File: src/rtl/shift_reg_pkg.sv
// Shared definitions for the serial/parallel register stages: FSM state
// encodings and the default word width used by the deserializer and the
// downstream parallel register.
package shift_reg_pkg;

  // Default word width shared with the downstream parallel register stage.
  localparam int DEFAULT_WIDTH = 8;

  // Deserializer framing state.
  typedef enum logic {
    IDLE  = 1'b0,
    SHIFT = 1'b1
  } sipo_state_e;

endpackage : shift_reg_pkg

File: src/rtl/sipo_deserializer.sv
// Serial-in, parallel-out deserializer. Assembles framed serial bits into
// WIDTH-bit words, presents each completed word with a one-cycle load strobe
// for the downstream register, and flags frame_sync slips with sync_err.
module sipo_deserializer
  import shift_reg_pkg::*;
#(
  parameter int WIDTH     = DEFAULT_WIDTH,
  parameter bit MSB_FIRST = 1'b1
) (
  input  logic                       clk,
  input  logic                       reset,
  input  logic                       enable,
  input  logic                       serial_in,
  input  logic                       bit_valid,
  input  logic                       frame_sync,
  output logic [WIDTH-1:0]           parallel_out,
  output logic                       load,
  output logic                       sync_err,
  output logic [$clog2(WIDTH)-1:0]   bit_count
);

  localparam int            CW   = $clog2(WIDTH);
  localparam logic [CW-1:0] LAST = CW'(WIDTH - 1);
  localparam logic [CW-1:0] ONE  = CW'(1);

  sipo_state_e      state_q, state_d;
  logic [WIDTH-1:0] shreg_q, shreg_d;
  logic [WIDTH-1:0] pout_q,  pout_d;
  logic [CW-1:0]    cnt_q,   cnt_d;
  logic             load_q,  load_d;
  logic             serr_q,  serr_d;

  // Candidate shift-register images for this cycle's bit: "shifted" appends
  // the bit to the word in progress, "first" starts a fresh word with it.
  // Stale upper/lower bits in "first" are cleared so a word never carries
  // residue from a discarded partial word.
  logic [WIDTH-1:0] shifted;
  logic [WIDTH-1:0] first;

  // Build the shift candidates according to bit order.
  always_comb begin
    shifted = '0;
    first   = '0;
    if (MSB_FIRST) begin
      shifted = {shreg_q[WIDTH-2:0], serial_in};
      first   = {{(WIDTH-1){1'b0}}, serial_in};
    end else begin
      shifted = {serial_in, shreg_q[WIDTH-1:1]};
      first   = {serial_in, {(WIDTH-1){1'b0}}};
    end
  end

  // Framing FSM: next state, shift register, counter and output strobes.
  always_comb begin
    state_d = state_q;
    shreg_d = shreg_q;
    pout_d  = pout_q;
    cnt_d   = cnt_q;
    load_d  = 1'b0;
    serr_d  = 1'b0;
    unique case (state_q)
      IDLE: begin
        // Only a sync-marked bit can start framing.
        if (enable && bit_valid && frame_sync) begin
          shreg_d = first;
          cnt_d   = ONE;
          state_d = SHIFT;
        end
      end
      SHIFT: begin
        if (!enable) begin
          // Drop the partial word silently; parallel_out keeps its value.
          state_d = IDLE;
          cnt_d   = '0;
        end else if (bit_valid) begin
          if (frame_sync) begin
            // Sync wins over word completion; a non-zero count means we
            // were misaligned and the partial word is thrown away.
            shreg_d = first;
            cnt_d   = ONE;
            serr_d  = (cnt_q != '0);
          end else if (cnt_q == LAST) begin
            // Final bit: publish the word and keep framing continuous.
            shreg_d = shifted;
            pout_d  = shifted;
            load_d  = 1'b1;
            cnt_d   = '0;
          end else begin
            shreg_d = shifted;
            cnt_d   = cnt_q + ONE;
          end
        end
      end
      default: begin
        state_d = IDLE;
        cnt_d   = '0;
      end
    endcase
  end

  // State and output registers; async active-low reset clears everything.
  always_ff @(posedge clk or negedge reset) begin
    if (!reset) begin
      state_q <= IDLE;
      shreg_q <= '0;
      pout_q  <= '0;
      cnt_q   <= '0;
      load_q  <= 1'b0;
      serr_q  <= 1'b0;
    end else begin
      state_q <= state_d;
      shreg_q <= shreg_d;
      pout_q  <= pout_d;
      cnt_q   <= cnt_d;
      load_q  <= load_d;
      serr_q  <= serr_d;
    end
  end

  assign parallel_out = pout_q;
  assign load         = load_q;
  assign sync_err     = serr_q;
  assign bit_count    = cnt_q;

endmodule : sipo_deserializer

File: config.mk
export PLATFORM = ihp-sg13g2
export DESIGN_NAME = sipo_deserializer
export DESIGN_NICKNAME = d
export VERILOG_FILES = /design/src/rtl/shift_reg_pkg.sv /design/src/rtl/sipo_deserializer.sv
export SDC_FILE = /design/constraint.sdc
export NUM_CORES = 1
export LEC_CHECK = 0
export BUFFER_PORTS_ARGS = -buffer_cell sg13g2_buf_2
export CORE_AREA = 18 18 81 84
export DETAILED_ROUTE_END_ITERATION = 8
export DIE_AREA = 0 0 99 102
export PLACE_DENSITY = 0.68
export REMOVE_ABC_BUFFERS = 1
export SETUP_SLACK_MARGIN = 0.3
export SKIP_LAST_GASP = 1
export SLEW_MARGIN = 25
export SYNTH_ARGS = -nofsm -noshare
export SYNTH_HDL_FRONTEND = slang
export SYNTH_SLANG_ARGS = --single-unit
File: constraint.sdc
create_clock -name clk -period 2 [get_ports clk]
set_clock_uncertainty 0.2 [all_clocks]
set_input_delay 0.4 -clock clk [delete_from_list [all_inputs] [get_ports clk]]
set_output_delay 0.4 -clock clk [all_outputs]
set_load 0.03 [all_outputs]
# [Word level (Yosys, flattened, before mapping)]
# Cells that the tools add are included.
[word_totals] register_bits=21 latch_bits=0 ramBits=0 mem_bits_ro=0 in_bits=6 output_inout_bits=13 word_cells=43 mem_count=0
[op_classes] addsub=1 n_mul=0 div=0 n_lt_le_gt_ge=0 eq_ne=5 shifts=0 mux=23 bitwise=2 reduce_logical=6
[op_table] cell="2-to-1 mux 7 bit" count=4
[op_table] cell="2-to-1 mux 3 bit" count=5
[op_table] cell="one-hot mux 7 bit (2 select lines)" count=1
[op_table] cell="2-to-1 mux 1 bit" count=11
[op_table] cell="inequality test 2 bit, second input constant" count=3
[op_table] cell="one-hot mux 3 bit (2 select lines)" count=1
[op_table] cell="AND reduction 5 bit" count=1
[op_table] cell="adder 3 x 1 -> 3 bit, second input constant" count=1
[op_table] cell="== test 3 bit, second input constant" count=1
[op_table] cell="inequality test 3 bit, second input constant" count=1
[op_table] cell="AND reduction 3 bit" count=1
[op_table] cell="nonzero test 3 bit" count=1
[op_table] cell="logical AND 1 bit" count=2
[op_table] cell="inverter 1 bit" count=2
[op_table] cell="one-hot mux 1 bit (2 select lines)" count=1
[op_table] cell="AND reduction 2 bit" count=1

# [Depth between registers and ports, before layout]
# Gate-level depths: netlist (run 1).
[depth] ltp_word=6 mapped_depth=5 mapped_depth_nobuf=3

# [Least setup slack after synthesis (run 1)]
# No wires, ideal clock.
[synth_path] kind="input to register" startpoint="input port bit_valid" endpoint="register pout_q[0], in the netlist parallel_out[0]" setup_ns=0.122 arrival_time_ns=1.040 required_ns=1.678 path_slack_ns=0.638 cell_stages=5 n_path_buf=2 cell_sequence="buf_8 nand3_1 nor4_2 buf_8 mux2_1"
[synth_via] elab_chain_len=1
[synth_rtl] element="from (decl)" line="sipo_deserializer.sv:14" rtl="input logic bit_valid,"
[synth_rtl] element="AND reduction 5 bit (no source line)"
[synth_rtl] element="to (signal assigned)" line="sipo_deserializer.sv:113" rtl="pout_q <= pout_d;"
[synth_rtl] element="to (decl)" line="sipo_deserializer.sv:28" rtl="logic [WIDTH-1:0] pout_q, pout_d;"
# Every way passes these cells.
# A chain may end at the register's enable or synchronous reset.

# [Worst setup path after layout (run 1)]
[layout_path] startpoint="register state_q" endpoint="register pout_q[2], in the netlist parallel_out[2]"
[layout_via] elab_chain_len=1
[layout_rtl] element="from (decl)" line="sipo_deserializer.sv:26" rtl="sipo_state_e state_q, state_d;"
[layout_rtl] element="from (signal assigned)" line="sipo_deserializer.sv:111" rtl="state_q <= state_d;"
[layout_rtl] element="AND reduction 5 bit (no source line)"
# Every way passes these cells.

==> results of run 1 <==
worst max-delay path: stages (launching register included):
cell and delay (ps):
sg13g2_dfrbpq_1 250, sg13g2_nand3_1 190, sg13g2_nor4_2 190, sg13g2_buf_1 180
sg13g2_mux2_1 190
flip-flops by register name, indices dropped and copies added (netlist names):
register      flops
parallel_out      8
shreg_q           7
bit_count         3
load              1
state_q           1
sync_err          1
layout by cell type (no fill, tap or decap):
cell type | synthesis | final
sg13g2_inv_1 | 6 | 9
sg13g2_nor2_1 | 2 | 2
sg13g2_nand2_1 | 3 | 3
sg13g2_a21oi_1 | 6 | 6
sg13g2_and2_1 | 2 | 2
sg13g2_o21ai_1 | 11 | 11
sg13g2_nand2b_1 | 5 | 5
sg13g2_nand3_1 | 1 | 1
sg13g2_or3_1 | 1 | 1
sg13g2_nand4_1 | 3 | 3
sg13g2_a22oi_1 | 1 | 1
sg13g2_nor3_1 | 2 | 2
sg13g2_buf_1 | 2 | 8
sg13g2_nor2b_1 | 1 | 1
sg13g2_mux2_1 | 9 | 9
sg13g2_a21o_1 | 4 | 4
sg13g2_nor4_1 | 1 | 1
sg13g2_buf_2 | 0 | 23
sg13g2_dfrbpq_1 | 21 | 21
sg13g2_nor4_2 | 1 | 1
cell families (layout without fill, tap and decap cells):
family / count (synthesis) / count (layout) / share of synthesized area [%]
and+or+nand+nor: 22 / 22 / 12.3
AOI/OAI and AO/OA: 22 / 22 / 12.4
muxes: 9 / 9 / 9.38
DFF: 21 / 21 / 59.1
buffers and inverters: 11 / 40 / 6.78
power by group through the flow:
| stage | clock network [mW] | registers (mW) | logic (mW) |
|---|---|---|---|
| after floorplan | 0 | 0.636 | 0.0356 |
| after global placement | 0 | 0.630 | 0.0745 |
| after detailed placement | 0 | 0.630 | 0.0758 |
| after CTS | 0.151 | 0.619 | 0.0761 |
| after global routing | 0.169 | 0.622 | 0.0832 |
| final | 0.144 | 0.620 | 0.0749 |
worst max path at each step:
stage                       to  slack [ps]  depth (start not counted)
3_3_place_gp   parallel_out[7]         490                          5
5_1_grt        parallel_out[6]         590                          4
3_5_place_dp   parallel_out[2]         470                          5
4_1_cts        parallel_out[2]         670                          4
2_1_floorplan  parallel_out[0]         530                          3
6_report       parallel_out[2]         690                          4
layout make-up:
| type | instances | area [µm²] |
|---|---|---|
| clock buffer | 5 | 45.4 |
| clock inverter | 3 | 16.3 |
| fill | 230 | 2070 |
| inverter | 6 | 32.7 |
| multi-input combinational | 53 | 593 |
| sequential | 21 | 1030 |
| timing repair buffer | 26 | 221 |
layer usage:
layer / GRT usage [%] / part of all wire (%)
Metal5: 0 / 0
Metal2: 10.5 / 54
Metal3: 6.47 / 45
Metal4: 0 / 1.0
==> reports/metrics.yaml, run 1 <==
floorplan:
  row_count: 17
  pin_count: 19
  fp.dieW_um: 99
  taps: 0
  dieArea_um2: 10100
  floorplan.initialDensity_pct: 43.4
  design.core.area_um2: 4010
  die_height_um: 102
synthesis:
  synthDominantCellAreaShare_pct: 59.1
  synthesis.yosys.warnings: 1
  syn_inst: 85
  synth_cell_type_count: 20
  ff_latch_count_synth: 21
  synth_top_area_cell: "sg13g2_dfrbpq_1"
  post_synth_top_cells: "sg13g2_dfrbpq_1 (21), sg13g2_o21ai_1 (11), sg13g2_mux2_1 (9)"
  synth.yosys.seq_area_share_pct: 59.1
  synthMostInstantiatedCell: "sg13g2_dfrbpq_1"
  syn-mean-instance-area_um2: 20.5
  synth_top_cells_by_area: "sg13g2_dfrbpq_1 (59%), sg13g2_mux2_1 (9.4%), sg13g2_o21ai_1 (5.7%)"
  syn-cell-area_um2: 1740
  yosys_most_used_dff: "sg13g2_dfrbpq_1"
routing:
  remaining_drc_errors: 0
  wl_metal2_um: 1380
  wl_per_cell_um: 22.6
  wirelength_um: 2580
  wl_metal3_um: 1170
  dr_wl_metal4_um: 26
  antenna_violating_nets_post_route: 0
  detailedRoute.firstIterationViolations: 43
  via_count: 647
  routed_via_density: 5.68
  drt_first_pass_iters: 4
pwr:
  power.switching_uw: 152
  p_comb_share_pct: 8.9
  static-leakage-power_nw: 139
  internal_power_uw: 687
  power.share.switching_pct: 18.1
  power.total_uw: 839
  power.density_nw_per_um2: 433
  seq_power_share_pct: 73.9
  power.share.clock_pct: 17.2
  vdd_ir_drop_max_v: 0.00362
sta:
  setup-violations-final: 0
  worst_slew_margin_rel_pct: 91.2
  period_share_pct: 65.5
  setup_slack_ps: 691
  worst_pin_slew_ps: 220
  unrepaired_setup_endpoints_after_global_routing: "no"
  hold_viol_final: 0
  fanout_violations: 0
  report.final.slew_viol_count: 0
  fmax_mhz: 764
  timing.setup.tns_ps: 0
  hold_slack_ps: 114
  fin_crit_ps: 1310
run:
  cap_violations: 0
setup_path:
  worst_r2r_path_depth: 4
  worstSetupEndpointType: "flop"
  crit_path_max_fanout: 6
  cp_required_ps: 1880
  reg2reg_from: "state_q"
  critical_path_class: "reg -> reg"
  critPathArrivalTime_ps: 1190
  regToRegEndpoint: "parallel_out[2]"
  critPathLaunchType: "flop"
  startpoint: "state_q"
  setup.reg_to_reg.worst_slack_ps: 690
clock_network:
  tritoncts: "done"
  cts_resized: 0
  path_clk_slew_ps: 70
  clock_tree.buffer_depth: 2
  h-tree-depth: 2
  cts_hold_repair.buffers: 0
  clk-insertion-delay-late_ps: 200
  ctsRootBufferMaster: "sg13g2_buf_2"
  post_cts_setup_repair_bufs: 0
  clock-sinks: 21
  numCtsBuffers: 5
global_route:
  global_route_wire_length_before_repair_um: 4380
  initial_antenna_violation_count: 0
  globalRoute.totalOverflow: 0
  global_route.usage.total_pct: 4.15
  grt_start_max_net_pins: 9
  vias_in_the_first_global_route: 715
layout:
  final_area_um2: 1940
  areaGrowthSynthToFinish_pct: 11.4
  fin_nets: 119
  layout-drive-gt1-share_pct: 21.1
  antennaDiodeCount: 0
  instances_no_fill: 114
  fin_util_pct: 48.3
min_path:
  min_delay_path_depth: 2
  worst_hold_path_type: "reg -> reg"
  hold_path.startpoint: "shreg_q[1]"
  min_delay_worst_endpoint: "shreg_q[1]"
status:
  outcome: "finished, final reports clean"
placement:
  placement.setup.worst_slack_ps: 471
  placed_cell_area_um2: 1880
  portBuffers: 18
  routability_congestion_estimate_from_global_placement: 0.485
  placedCellCount: 106
  dp.final_hpwl_um: 1950
Power figures use the tool's default switching activity.
==> inputs of run 2 (changes only) <==
ABC_AREA = 1   (was not set)
PLACE_DENSITY = 0.65   (was 0.68)
clock period = 1.3 ns   (was 2 ns; I/O delays follow)
==> run 2 against run 1 <==
Sequential share of layout area fell by 5.6 points. Cell count rose by 27%. Sequential power increased by 46%. Combinational power rose by 39%. Cell area up 14%. Via count increased by 14%. Wire length is 16% higher. Global-route usage increased by 0.20 points. Highest routed layer unchanged.
==> reports/metrics.yaml, run 2 <==
setup_path:
  crit_path_max_fanout: 8
  regToRegEndpoint: "parallel_out[3]"
  path_cells: "nand3_1 > inv_1 > nand2_2 > buf_4 > o21ai_1"
  setup.reg_to_reg.worst_slack_ps: 300
  reg2reg_from: "bit_count[1]"
  worst_r2r_path_depth: 5
  max_stage_delay_ps: 230
  critical_path_class: "reg -> reg"
  critPathLaunchType: "flop"
  slowest_stage: "sg13g2_dfrbpq_2"
  cp_required_ps: 1170
  startpoint: "bit_count[1]"
  worstSetupEndpointType: "flop"
  critPathArrivalTime_ps: 870
routing:
  wl_per_cell_um: 20.7
  routed_via_density: 5.07
  detailedRoute.firstIterationViolations: 41
  remaining_drc_errors: 0
  via_count: 735
  antenna_violating_nets_post_route: 0
  wirelength_um: 3000
  drt_first_pass_iters: 4
sta:
  fin_crit_ps: 998
  fmax_mhz: 1000
  setup-violations-final: 0
  period_share_pct: 76.8
  report.final.slew_viol_count: 0
  fanout_violations: 0
  hold_viol_final: 0
  timing.setup.tns_ps: 0
  unrepaired_setup_endpoints_after_global_routing: "yes"
  setup_slack_ps: 302
  worst_slew_margin_rel_pct: 92.9
  hold_slack_ps: 28.8
  worst_pin_slew_ps: 178
synthesis:
  post_synth_top_cells: "sg13g2_nand2_1 (25), sg13g2_dfrbpq_1 (21), sg13g2_o21ai_1 (15)"
  synth_cell_type_count: 16
  syn-cell-area_um2: 1650
  ff_latch_count_synth: 21
  syn-mean-instance-area_um2: 17.0
  yosys_most_used_dff: "sg13g2_dfrbpq_1"
  syn_inst: 97
  synth.yosys.seq_area_share_pct: 62.2
  synthDominantCellAreaShare_pct: 62.2
  synth_top_cells_by_area: "sg13g2_dfrbpq_1 (62%), sg13g2_nand2_1 (11%), sg13g2_o21ai_1 (8.2%)"
  synth_top_area_cell: "sg13g2_dfrbpq_1"
  synthesis.yosys.warnings: 1
  synthMostInstantiatedCell: "sg13g2_nand2_1"
floorplan:
  row_count: 17
  die_height_um: 102
  design.core.area_um2: 4010
  pin_count: 19
  floorplan.initialDensity_pct: 41.2
  dieArea_um2: 10100
  fp.dieW_um: 99
  taps: 0
run:
  cap_violations: 0
layout:
  areaGrowthSynthToFinish_pct: 33.3
  layout_commonest_cell: "sg13g2_nand2_1"
  final_cell_mix: "sg13g2_nand2_1 (24), sg13g2_buf_1 (18), sg13g2_inv_1 (16), sg13g2_buf_2 (16), sg13g2_o21ai_1 (15)"
  largest_reg_flops: 8
  multi_input_comb_area_um2: 544
  layout.area.seq_um2: 1050
  fillers: 241
  fin_nets: 150
  layout-drive-gt1-share_pct: 33.8
  antennaDiodeCount: 0
pwr:
  vdd_ir_drop_max_v: 0.00247
  static-leakage-power_nw: 124
  power.density_nw_per_um2: 560
clock_network:
  numCtsBuffers: 5
  path_clk_slew_ps: 60
  h-tree-depth: 2
  clk-insertion-delay-late_ps: 200
  clock_tree.buffer_depth: 2
  ctsRootBufferMaster: "sg13g2_buf_2"
  clock-sinks: 21
  cts_hold_repair.buffers: 0
  tritoncts: "done"
placement:
  routability_congestion_estimate_from_global_placement: 0.474
  portBuffers: 18
  dp.final_hpwl_um: 2050
  placement.setup.worst_slack_ps: 139
global_route:
  global_route_wire_length_before_repair_um: 4700
  initial_antenna_violation_count: 0
  vias_in_the_first_global_route: 762
  grt_start_max_net_pins: 9
  global_route.usage.total_pct: 4.35
  globalRoute.totalOverflow: 0
min_path:
  min_delay_worst_endpoint: "shreg_q[0]"
  worst_hold_path_type: "in -> reg"
  hold_path.startpoint: "serial_in"
  min_delay_path_depth: 3
status:
  outcome: "finished, final reports clean"
-- run 2: final cells by class --
type	count	share of cell area, %
inverters	14	3.71
clock buffers	5	2.06
multi-input cells	61	24.7
clock inverters	3	0.741
flip-flops and latches	21	47.5
repair buffers	41	21.3
-- run 2: logic make-up (layout without fill, tap and decap cells) --
kind of cell,count (synthesis),count (layout),synth area share [%]
AO/OA/AOI/OAI,20,20,11.3
flip-flops,21,21,62.2
buffers and inverters,15,63,6.37
AND/OR/NAND/NOR,40,40,19.2
XOR/XNOR,1,1,0.878
-- run 2: metal layers --
metal / up-vias / wire [µm] / global-route usage, %
Metal5: - / 0 / 0
Metal4: 0 / 9 / 0
Metal3: 2 / 1160 / 6.24
Metal2: 317 / 1820 / 11.7
Metal1: 416 / - / -
-- run 2: stage by stage --
step           power [mW]  area, µm²  utilization (%)  instances
3_5_place_dp        0.993       1830             45.7        119
3_3_place_gp        0.990       1830             45.7        119
6_report             1.23       2200             54.9        145
4_1_cts              1.22       2000             49.8        132
2_1_floorplan       0.960       1630                -         96
5_1_grt              1.28       2200             54.9        145
-- run 2: timing repair --
action,CTS,global route
pin swaps,0,1
endpoints found under the setup margin,15,28
setup buffers,5,13
gates resized for setup,17,18
-- run 2: worst max path at each step --
stage,slack (ps),to,cells after the start
floorplan,230,parallel_out[0],4
global placement,170,parallel_out[5],8
detailed placement,140,parallel_out[5],8
CTS,290,parallel_out[3],5
global route,240,shreg_q[6],4
finish,300,parallel_out[3],5
-- run 2: power breakdown --
part / internal, mW / switching, mW
Clock: 0.0837 / 0.139
Sequential: 0.895 / 0.0112
Combinational: 0.0477 / 0.0566
-- run 2: critical path, delay by kind of cell (launching register included) --
family | cells | cell delay, ps
DFF | 1 | 230
buffers and inverters | 2 | 170
and+or+nand+nor | 2 | 190
AOI/OAI and AO/OA | 1 | 80
